===== src/rtl/cg_timer_sched_pkg.sv =====
// Shared types for the shared round-robin interval timer.
// State encoding and owner-index width helper.
package cg_timer_sched_pkg;

  localparam int STATE_W = 2;

  typedef enum logic [STATE_W-1:0] {
    ST_IDLE,
    ST_LOAD,
    ST_RUN,
    ST_DONE
  } state_t;

  function automatic int owner_w(input int n);
    return (n > 1) ? $clog2(n) : 1;
  endfunction

endpackage


===== src/rtl/cg_timer_sched_if.sv =====
// Request/grant bundle of the shared interval timer.
// CG_TIMER_SCHED_PRESCALE_EN adds the i_tick advance strobe.
interface cg_timer_sched_if
  import cg_timer_sched_pkg::*;
#(
  parameter int NUM_REQ    = 4,
  parameter int DATA_WIDTH = 32
);

  localparam int OW = owner_w(NUM_REQ);

  logic [NUM_REQ-1:0]            i_req;
  logic [NUM_REQ*DATA_WIDTH-1:0] i_len;
  logic                          i_abort;
  logic [NUM_REQ-1:0]            o_gnt;
  logic [NUM_REQ-1:0]            o_done;
  logic                          o_busy;
  logic [OW-1:0]                 o_owner;
  logic [DATA_WIDTH-1:0]         o_count;

`ifdef CG_TIMER_SCHED_PRESCALE_EN
  logic i_tick;

  modport master (
    output i_req, i_len, i_abort, i_tick,
    input  o_gnt, o_done, o_busy, o_owner, o_count
  );

  modport slave (
    input  i_req, i_len, i_abort, i_tick,
    output o_gnt, o_done, o_busy, o_owner, o_count
  );
`else
  modport master (
    output i_req, i_len, i_abort,
    input  o_gnt, o_done, o_busy, o_owner, o_count
  );

  modport slave (
    input  i_req, i_len, i_abort,
    output o_gnt, o_done, o_busy, o_owner, o_count
  );
`endif

endinterface


===== src/rtl/cg_timer_sched_counter.sv =====
// Elapsed-count register: preset wins over stop,
// otherwise counts up by one per enabled cycle.
module cg_counter #(
  parameter int WIDTH = 32
) (
  input  logic             i_clk,
  input  logic             i_rst,
  input  logic [WIDTH-1:0] i_default,
  input  logic             i_prst,
  input  logic             i_stop,
  output logic [WIDTH-1:0] o_count
);

  always_ff @(posedge i_clk or posedge i_rst) begin
    if (i_rst) begin
      o_count <= '0;
    end else if (i_prst) begin
      o_count <= i_default;
    end else if (!i_stop) begin
      o_count <= o_count + WIDTH'(1);
    end
  end

endmodule


===== src/rtl/cg_timer_sched.sv =====
// Round-robin shared interval timer: IDLE/LOAD/RUN/DONE.
// CG_TIMER_SCHED_PRESCALE_EN gates RUN advances with i_tick.
module cg_timer_sched
  import cg_timer_sched_pkg::*;
#(
  parameter int NUM_REQ    = 4,
  parameter int DATA_WIDTH = 32
) (
  input  logic             i_clk,
  input  logic             i_rst,
  cg_timer_sched_if.slave  bus
);

  localparam int OW = owner_w(NUM_REQ);
  localparam logic [OW-1:0] PTR_RST = OW'(NUM_REQ - 1);

  state_t                state;
  state_t                nstate;
  logic [OW-1:0]         owner;
  logic [OW-1:0]         ptr;
  logic [OW-1:0]         win;
  logic                  hit;
  logic [DATA_WIDTH-1:0] len_q;
  logic [DATA_WIDTH-1:0] count;
  logic                  adv;
  logic                  last;
  logic                  stop;

`ifdef CG_TIMER_SCHED_PRESCALE_EN
  assign adv = bus.i_tick;
`else
  assign adv = 1'b1;
`endif

  assign last = (count == len_q - DATA_WIDTH'(1));

  // Search starts one past the previous winner.
  always_comb begin
    win = ptr;
    hit = 1'b0;
    for (int i = 1; i <= NUM_REQ; i++) begin
      if (!hit && bus.i_req[(int'(ptr) + i) % NUM_REQ]) begin
        hit = 1'b1;
        win = OW'((int'(ptr) + i) % NUM_REQ);
      end
    end
  end

  always_comb begin
    nstate = state;
    unique case (state)
      ST_IDLE: begin
        if (hit) nstate = ST_LOAD;
      end
      ST_LOAD: begin
        if (bus.i_abort)        nstate = ST_IDLE;
        else if (len_q == '0)   nstate = ST_DONE;
        else                    nstate = ST_RUN;
      end
      ST_RUN: begin
        if (bus.i_abort)        nstate = ST_IDLE;
        else if (adv && last)   nstate = ST_DONE;
      end
      ST_DONE: nstate = ST_IDLE;
      default: nstate = ST_IDLE;
    endcase
  end

  always_ff @(posedge i_clk or posedge i_rst) begin
    if (i_rst) begin
      state <= ST_IDLE;
      owner <= '0;
      ptr   <= PTR_RST;
      len_q <= '0;
    end else begin
      state <= nstate;
      if (state == ST_IDLE && hit) begin
        owner <= win;
        len_q <= bus.i_len[int'(win)*DATA_WIDTH +: DATA_WIDTH];
      end
      if (state == ST_DONE ||
          ((state == ST_LOAD || state == ST_RUN) && bus.i_abort)) begin
        ptr <= owner;
      end
    end
  end

  // The final advance leaves count at len-1 rather than len.
  assign stop = !(state == ST_RUN && adv) || last || bus.i_abort;

  cg_counter #(
    .WIDTH (DATA_WIDTH)
  ) u_cnt (
    .i_clk     (i_clk),
    .i_rst     (i_rst),
    .i_default ({DATA_WIDTH{1'b0}}),
    .i_prst    (state == ST_LOAD),
    .i_stop    (stop),
    .o_count   (count)
  );

  always_comb begin
    bus.o_gnt  = '0;
    bus.o_done = '0;
    if (state == ST_LOAD) bus.o_gnt[owner]  = 1'b1;
    if (state == ST_DONE) bus.o_done[owner] = 1'b1;
  end

  assign bus.o_busy  = (state != ST_IDLE);
  assign bus.o_owner = owner;
  assign bus.o_count = count;

endmodule

===== src/flat_wrapper.sv =====
// flat-port wrapper written by rule: the top's interface ports become plain ports
module cg_timer_sched_flat import cg_timer_sched_pkg::*;
#(
  parameter int NUM_REQ    = 4,
  parameter int DATA_WIDTH = 32
)
  (i_clk, i_rst, bus_i_req, bus_i_len, bus_i_abort, bus_o_gnt, bus_o_done, bus_o_busy, bus_o_owner, bus_o_count);
  cg_timer_sched_if #(.NUM_REQ(NUM_REQ), .DATA_WIDTH(DATA_WIDTH)) bus_i ();
  input  logic i_clk;
  input  logic i_rst;
  input wire logic [$bits(bus_i.i_req)-1:0] bus_i_req;
  input wire logic [$bits(bus_i.i_len)-1:0] bus_i_len;
  input wire logic [$bits(bus_i.i_abort)-1:0] bus_i_abort;
  output wire logic [$bits(bus_i.o_gnt)-1:0] bus_o_gnt;
  output wire logic [$bits(bus_i.o_done)-1:0] bus_o_done;
  output wire logic [$bits(bus_i.o_busy)-1:0] bus_o_busy;
  output wire logic [$bits(bus_i.o_owner)-1:0] bus_o_owner;
  output wire logic [$bits(bus_i.o_count)-1:0] bus_o_count;
  assign bus_i.i_req = bus_i_req;
  assign bus_i.i_len = bus_i_len;
  assign bus_i.i_abort = bus_i_abort;
  assign bus_o_gnt = bus_i.o_gnt;
  assign bus_o_done = bus_i.o_done;
  assign bus_o_busy = bus_i.o_busy;
  assign bus_o_owner = bus_i.o_owner;
  assign bus_o_count = bus_i.o_count;
  cg_timer_sched #(.NUM_REQ(NUM_REQ), .DATA_WIDTH(DATA_WIDTH)) u_core (.i_clk(i_clk), .i_rst(i_rst), .bus(bus_i));
endmodule

===== config.mk =====
export PLATFORM = ihp-sg13g2
export DESIGN_NAME = cg_timer_sched_flat
export DESIGN_NICKNAME = d
export VERILOG_FILES = /design/src/rtl/cg_timer_sched_pkg.sv /design/src/rtl/cg_timer_sched_if.sv /design/src/rtl/cg_timer_sched_counter.sv /design/src/rtl/cg_timer_sched.sv /design/src/flat_wrapper.sv
export SDC_FILE = /design/constraint.sdc
export NUM_CORES = 1
export LEC_CHECK = 0
export BUFFER_PORTS_ARGS = -buffer_cell sg13g2_buf_2
export CAP_MARGIN = 0
export CORE_UTILIZATION = 40
export CTS_BUF_LIST = sg13g2_buf_4
export DETAILED_ROUTE_END_ITERATION = 12
export HOLD_SLACK_MARGIN = 0.1
export MAX_ROUTING_LAYER = Metal4
export SYNTH_ARGS = -nofsm -noshare
export SYNTH_HDL_FRONTEND = slang
export SYNTH_SLANG_ARGS = --single-unit

===== constraint.sdc =====
create_clock -name i_clk -period 4 [get_ports i_clk]
set_input_delay 0 -clock i_clk [delete_from_list [all_inputs] [get_ports i_clk]]
set_output_delay 0 -clock i_clk [all_outputs]
set_load 0.02 [all_outputs]

==> summary.txt, run 1 <==
Clocking
  – Worst-path clk slew: 0.04 ns
  – TritonCTS Sinks: 70
  – H-tree levels: 4
  – CTS Buf Count: 17
  – Root buffer selected by CTS: buf_4
  – Clock Latency Late Sink: 0.30 ns
  – Cts repair resizes: 0
  – Clock buffer depth: 2
  – CTS tree: built

STA
  – Minimum clock period: 2.72 ns
  – Final Hold Fails: 0
  – Clk_skew: 0.0121 ns
  – Max-slew violations: 0
  – Setup TNS: 0 ns
  – Part of the cycle the worst path needs: 67.9%
  – RSZ-0062 raised after global routing: no
  – Max_slew headroom: 68.5%
  – Fmax: 368 MHz
  – Finish-stage setup viols: 0
  – Worst-Margin Slew: 0.790 ns
  – Max-fanout violation count: 1
  – Final WS setup: 1.28 ns

Route
  – Vias: 5,493
  – WL Metal2: 12,700 um
  – Routed wire length: 24,900 um
  – Routed wl Metal3: 11,400 um
  – DRC Markers: 0
  – DRT iter0 DRCs: 270
  – Routed Antenna Nets: 0
  – Avg Vias per Cell: 6.23
  – Metal4 routed WL: 875 um
  – Router iterations before antenna repair: 4
  – DR WL/cell: 28.2 um

Synth
  – Syn_area_per_cell: 16.4 sq um
  – Post-synthesis cell type count: 37
  – Sequential share of the synthesized area: 33.9%
  – Ys Warns: 1
  – Syn Std Cell Area: 10,100 sq um
  – #FFs+latches synth: 70
  – Synth top area share: 33.9%
  – Post-synth top area cell: dfrbpq_1
  – Mapped Cells: 618
  – Synth Net Count: 753
  – Synth area leaders: dfrbpq_1, mux4_1, mux2_1, o21ai_1, nor2_1
  – Most common flop cell mapped by yosys: dfrbpq_1

Die
  – FP Rows: 41
  – Die height: 194 um
  – Ports: 178
  – Starting Density: 41.2%
  – Core box area: 24,500 sq um
  – Die width: 194 um
  – Die area: 37,600 sq um
  – N_taps: 0

Global route
  – Vias in the first global route: 5,638
  – Tot GR Track Use: 12.3%
  – Largest net degree at the start of global routing: 17
  – Grt total ovfl: 0
  – First-pass GRT wire length: 38,300 um
  – Initial antenna violation count: 0

Placed design
  – # port buffers: 177
  – Pre-CTS setup slack: 1.42 ns
  – Post-detail-place hpwl: 20,300 um
  – Gpl congestion: 0.787

Worst setup path
  – CP max FO: 8
  – Worst reg2reg path depth: 9
  – CP Class: flip-flop to flip-flop
  – R2R setup slack: 1.28 ns
  – Most frequent CP cell: buf_1
  – Worst EP arrival: 2.90 ns
  – CP cell instances: nand3_1 > o21ai_1 > inv_1 > a221oi_1 > buf_1 > buf_1 > mux4_1 > dlygate4sd3_1 > mux2_1
  – Startpoint Class: flip-flop
  – Crit-path slowest cell: a221oi_1
  – Max incr delay on CP: 0.65 ns
  – Reg-to-reg endpoint: u_core.len_q[2]
  – Critical Path Sink Type: flip-flop
  – Crit path required time: 4.18 ns
  – Reg-to-reg startpoint: u_core.ptr[1]

Min path
  – Hold endpoint: u_core.state[0]
  – Min-delay src: bus_i_req[0]
  – Worst hold path type: primary input to flip-flop
  – Worst Hold Path Cells: 5

Power and ir drop
  – Power, Total: 3.26 mW
  – Pwr/cell area: 255 nW/um^2
  – Lkg Pwr: 821 nW
  – Peak VDD IR: 1.83 mV

Finish
  – Fraction of layout cells with a size suffix above 1: 23.1%
  – Area grow syn2layout: 26.5%
  – Area occupied by multi-input gates: 5840 sq um
  – ANT cells: 0
  – Sequential cell area: 3430 sq um
  – Fillers: 1,374
  – Layout Nets: 1,009

Flow run
  – MaxCap Viol Count: 0

Run status
  – Status: finished with violations
  – Failing checks: max-fanout violations
==> synth_stat cells, types with 2 or more instances <==
| master | number |
|---|---|
| nand2b_1 | 15 |
| and3_1 | 9 |
| nand3_1 | 22 |
| nor2b_1 | 5 |
| nand4_1 | 22 |
| nor4_2 | 4 |
| a21oi_1 | 37 |
| a221oi_1 | 6 |
| mux2_1 | 39 |
| buf_1 | 28 |
| nand2_1 | 41 |
| a21o_1 | 5 |
| a22oi_1 | 2 |
| buf_4 | 8 |
| mux4_1 | 32 |
| xnor2_1 | 20 |
| buf_8 | 9 |
| nor3_1 | 24 |
| o21ai_1 | 44 |
| nor4_1 | 9 |
| buf_2 | 9 |
| inv_1 | 29 |
| nor2_1 | 50 |
| xor2_1 | 9 |
| nand3b_1 | 9 |
| and2_1 | 21 |
| or3_1 | 11 |
| and4_1 | 8 |
| or2_1 | 8 |
| dfrbpq_1 | 70 |
| nor3_2 | 2 |
| nor2_2 | 2 |
| or4_1 | 5 |
==> kinds of logic (layout without fill, tap and decap cells) <==
group | after synthesis | in the layout | share of synthesized area, %
flops | 70 | 70 | 33.9
xor+xnor | 29 | 29 | 4.17
compound gates | 95 | 95 | 9.12
mux | 71 | 71 | 19.1
buf+inv | 85 | 349 | 8.22
simple gates | 268 | 268 | 25.5
==> worst max-delay path, delay by kind of cell, from the launching register on <==
kind / cells / cell delay [ns]
multiplexers: 2 / 0.42
buffers and inverters: 4 / 1.10
AO/OA/AOI/OAI: 2 / 0.70
flip-flops: 1 / 0.27
AND/OR/NAND/NOR: 1 / 0.12
==> state kept, by name (all words and copies together) (netlist names) <==
name,count
u_core.u_cnt.o_count,32
u_core.len_q,32
u_core.ptr,2
u_core.state,2
u_core.bus.o_owner,2
==> timing repair <==
action	in CTS	in global routing
hold buffers	66	0
setup buffers	0	0
hold endpoints to repair	40	0
==> worst max-delay path by stage <==
stage | startpoint | slack [ns] | depth (start not counted) | to
2_1_floorplan | u_core.u_cnt.o_count[1] | 1.88 | 13 | u_core.u_cnt.o_count[31]
4_1_cts | u_core.ptr[1] | 1.31 | 9 | u_core.len_q[2]
3_3_place_gp | u_core.len_q[0] | 1.52 | 12 | u_core.u_cnt.o_count[28]
5_1_grt | u_core.ptr[1] | 1.14 | 9 | u_core.len_q[2]
6_report | u_core.ptr[1] | 1.28 | 9 | u_core.len_q[2]
3_5_place_dp | u_core.len_q[0] | 1.42 | 12 | u_core.u_cnt.o_count[3]
==> layout make-up <==
cell class | count | area share (%)
clock buffer | 17 | 1.93
clock inverter | 10 | 0.426
timing repair buffer | 293 | 23.8
multi-input combinational | 463 | 45.7
sequential | 70 | 26.8
inverter | 29 | 1.24
==> report_power, final <==
group / internal (mW) / switching, mW / total, mW
combinational: 0.916 / 0.619 / 1.54
sequential: 1.23 / 0.170 / 1.40
clock: 0.162 / 0.165 / 0.327
total: 2.31 / 0.953 / 3.26
==> routing by layer <==
layer	GRT usage [%]	part of all wire, %
Metal5	-	0
Metal4	0.178	3.5
Metal3	14.5	46
Metal2	21.6	51
==> metrics by stage <==
| step | std cells | hold WS [ns] | util, % | cell area [sq um] |
|---|---|---|---|---|
| finish | 882 | 0.163 | 52.1 | 12800 |
| global route | 882 | 0.143 | 52.1 | 12800 |
| CTS | 882 | 0.160 | 52.1 | 12800 |
| detailed placement | 789 | 0.151 | 46.4 | 11400 |
| global placement | 789 | 0.142 | 46.4 | 11400 |
| floorplan | 618 | 0.0527 | - | 10100 |
==> cells in the final DEF, fill, tap and decap left out, types with 4 or more instances in the layout <==
master / synthesis / routed
mux2_1: 39 / 39
mux4_1: 32 / 32
nor3_1: 24 / 24
and4_1: 8 / 8
dlygate4sd3_1: 0 / 66
buf_2: 9 / 177
and2_1: 21 / 21
nand3_1: 22 / 22
nand4_1: 22 / 22
nand3b_1: 9 / 9
o21ai_1: 44 / 44
or2_1: 8 / 8
and3_1: 9 / 9
or3_1: 11 / 11
buf_4: 8 / 17
nor2b_1: 5 / 5
nor4_2: 4 / 4
nand2b_1: 15 / 15
or4_1: 5 / 5
nor2_1: 50 / 50
nor4_1: 9 / 9
a21oi_1: 37 / 37
inv_1: 29 / 39
nand2_1: 41 / 41
buf_1: 28 / 50
a221oi_1: 6 / 6
xor2_1: 9 / 9
xnor2_1: 20 / 20
a21o_1: 5 / 5
dfrbpq_1: 70 / 70
Note: power is estimated with default switching activity, not from simulation.
==> inputs of run 2 (changes only) <==
Settings changed: ABC_AREA from default to 1.
Clock period 4 ns to 2.6 ns, I/O delays scaled along.
==> summary.txt, run 2 <==
Run status
  – Status: finished with violations
  – Failing checks: max-fanout violations

Global route
  – Vias in the first global route: 7,208 (+28%)
  – Metal2 GRT Util: 22.6% (+1.0 points)
  – Grt total ovfl: 0 (unchanged)
  – GRT Metal4 Usage: 0.174% (-0.0040 points)
  – Global routing's busiest layer: Metal2
  – Largest net degree at the start of global routing: 17 (unchanged)
  – Metal3 Resource Use GR: 18.0% (+3.5 points)
  – First-pass GRT wire length: 45,500 um (+19%)
  – Tot GR Track Use: 14.0% (+1.7 points)
  – Initial antenna violation count: 0 (unchanged)

Clocking
  – Clock buffer depth: 2 (unchanged)
  – CTS tree: built
  – Worst-path clk slew: 0.05 ns (about the same)
  – Root buffer selected by CTS: buf_4
  – H-tree levels: 4 (unchanged)
  – Clock Latency Late Sink: 0.29 ns (about the same)
  – TritonCTS Sinks: 70 (unchanged)
  – CTS Buf Count: 17 (unchanged)

Worst setup path
  – Crit path required time: 2.77 ns (-1.41 ns)
  – CP max FO: 7 (-1)
  – CP Class: flip-flop to flip-flop
  – Worst EP arrival: 2.67 ns (-0.23 ns)
  – Startpoint Class: flip-flop
  – Critical Path Sink Type: flip-flop

Die
  – N_taps: 0 (unchanged)
  – Die width: 195 um (+0.69%)
  – Ports: 178 (unchanged)
  – FP Rows: 42 (+2.4%)
  – Die height: 195 um (+0.69%)
  – Core box area: 25,400 sq um (+3.4%)
  – Starting Density: 40.5% (-0.67 points)
  – Die area: 38,100 sq um (+1.4%)

Power and ir drop
  – Reg power frac: 28.7% (-14 points)
  – Peak VDD IR: 10.2 mV (+460%)
  – Power, Total: 7.43 mW (+130%)
  – Lkg Pwr: 745 nW (-9.3%)
  – Psw: 2.81 mW (+190%)
  – Clock power frac: 6.8% (-3.2 points)
  – Pwr/cell area: 498 nW/um^2 (+95%)
  – Logic gate share of total power: 64.4% (+17 points)
  – P_int: 4.62 mW (+100%)
  – Switching Share: 37.8% (+8.6 points)

STA
  – Worst-Margin Slew: 0.265 ns (-0.525 ns)
  – Final WS setup: 0.0988 ns (-1.18 ns)
  – Max_slew headroom: 89.5% (+21 points)
  – RSZ-0062 raised after global routing: yes
  – Max-slew violations: 0 (unchanged)
  – Part of the cycle the worst path needs: 96.2% (+28 points)
  – Final Hold Fails: 0 (unchanged)
  – Final hold slack: 0.119 ns (-0.0442 ns)
  – Minimum clock period: 2.50 ns (-0.215 ns)
  – Clk_skew: 0.00910 ns (-0.00299 ns)
  – Max-fanout violation count: 1 (unchanged)
  – Finish-stage setup viols: 0 (unchanged)
  – Fmax: 400 MHz (+8.6%)

Route
  – DRT iter0 DRCs: 388 (+44%)
  – DRC Markers: 0 (unchanged)
  – Routed Antenna Nets: 0 (unchanged)
  – DR WL/cell: 23.1 um (-18%)
  – Router iterations before antenna repair: 4 (unchanged)
  – Avg Vias per Cell: 5.57 (-11%)
  – Routed wire length: 29,400 um (+18%)
  – Vias: 7,070 (+29%)

Finish
  – Layout Nets: 1,396 (+38%)
  – Fillers: 1,479 (+7.6%)
  – Layout Utilization: 58.8% (+6.7 points)
  – Area grow syn2layout: 45.2%
  – Commonest cells after routing, fill and taps aside: buf_2, nand2_1, dlygate4sd3_1, inv_1, buf_1
  – ANT cells: 0 (unchanged)
  – Fraction of layout cells with a size suffix above 1: 20.3% (-2.8 points)
  – Most common cell after layout, fill and taps aside: buf_2
  – Largest regs: u_core.len_q x32, u_core.u_cnt.o_count x32

Synth
  – Synth area leaders: dfrbpq_1, nand2_1, nand3_1, nand2b_1, inv_1
  – Sequential share of the synthesized area: 33.4% (-0.56 points)
  – Syn_area_per_cell: 11.7 sq um (-28%)
  – #FFs+latches synth: 70 (unchanged)
  – Synth Net Count: 1,010 (+34%)
  – Post-synth top cells: nand2_1, inv_1, nand3_1
  – Most common flop cell mapped by yosys: dfrbpq_1
  – Synth top area share: 33.4% (-0.56 points)
  – Top-count cell post-synth: nand2_1
  – Ys Warns: 1 (unchanged)
  – Mapped Cells: 875 (+42%)
  – Post-synth top area cell: dfrbpq_1
  – Syn Std Cell Area: 10,300 sq um (+1.7%)
  – Post-synthesis cell type count: 29 (-22%)

Placed design
  – Gpl congestion: 0.780 (-0.90%)
  – # port buffers: 177 (unchanged)
  – Post-detail-place hpwl: 21,800 um (+7.7%)
  – Pre-CTS setup slack: 0.0215 ns (-1.40 ns)

Min path
  – Worst hold path type: primary input to async pin

Flow run
  – MaxCap Viol Count: 0 (unchanged)
run 2: area by class of cell:
| class | instances | area, sq um | area share [%] |
|---|---|---|---|
| timing repair buffer | 422 | 4710 | 31.6 |
| inverter | 108 | 593 | 3.98 |
| multi-input combinational | 642 | 5870 | 39.4 |
| clock buffer | 17 | 247 | 1.65 |
| sequential | 70 | 3440 | 23.0 |
| clock inverter | 10 | 54.4 | 0.365 |
run 2: timing repair:
item | 4_1_cts | 5_1_grt
setup endpoints to repair | 0 | 64
endpoints found under the hold margin | 36 | 0
setup buffers | 0 | 30
gates resized for setup | 0 | 56
hold buffers | 129 | 0
run 2: per-stage QoR:
step	cell area [sq um]	cells	TNS (ns)
2_1_floorplan	10300	875	0
3_3_place_gp	12100	1085	0
3_5_place_dp	12100	1085	0
4_1_cts	14500	1241	0
5_1_grt	14900	1269	-4.14
6_report	14900	1269	0
run 2: critical path, stage by stage (launching register included):
cell	delay (ns)
dfrbpq_2	0.20
nor2_2	0.06
nand4_1	0.19
nor3_2	0.23
nand3_1	0.19
nor2b_2	0.09
nand2_2	0.09
nor3_2	0.16
nand2_2	0.09
xnor2_1	0.14
nor2_1	0.08
nor3_2	0.10
nand2_2	0.07
nor3_2	0.07
nand4_1	0.15
nand2_2	0.10
nand2_2	0.13
buf_4	0.13
nand2_1	0.04
nand2_1	0.05
run 2: metal layers:
layer / wire [um] / vias up / share of wire (%)
Metal5: 0 / - / 0
Metal3: 14500 / 176 / 49
Metal2: 13900 / 3208 / 47
Metal4: 926 / 0 / 3.2
Metal1: - / 3686 / -
run 2: cell families (layout without fill, tap and decap cells):
kind of cell,after synthesis,in the layout,synth area share (%)
buffers and inverters,163,557,10.5
AOI/OAI and AO/OA,127,127,11.9
and+or+nand+nor,480,480,39.4
DFF,70,70,33.4
xor gates and xnor gates,35,35,4.94
run 2: worst paths after layout:
kind | start | end | slack [ns] | cells past startpoint
setup reg to reg | u_core.len_q[1] | u_core.u_cnt.o_count[15] | 0.1 | 19
max in group asynchronous | i_rst | u_core.len_q[21] | 1.84 | 5
hold reg to reg | u_core.u_cnt.o_count[30] | u_core.u_cnt.o_count[30] | 0.32 | 2
setup / recovery | u_core.len_q[1] | u_core.u_cnt.o_count[15] | 0.1 | 19
hold / removal | i_rst | u_core.u_cnt.o_count[14] | 0.12 | 2
min in group i_clk | bus_i_abort | u_core.state[1] | 0.24 | 3
run 2: power groups by stage:
stage	logic, mW	clock network, mW	registers [mW]
2_1_floorplan	2.38	0	2.10
3_3_place_gp	3.30	0	2.14
3_5_place_dp	3.33	0	2.15
4_1_cts	4.50	0.516	2.13
5_1_grt	5.27	0.563	2.17
6_report	4.79	0.507	2.14
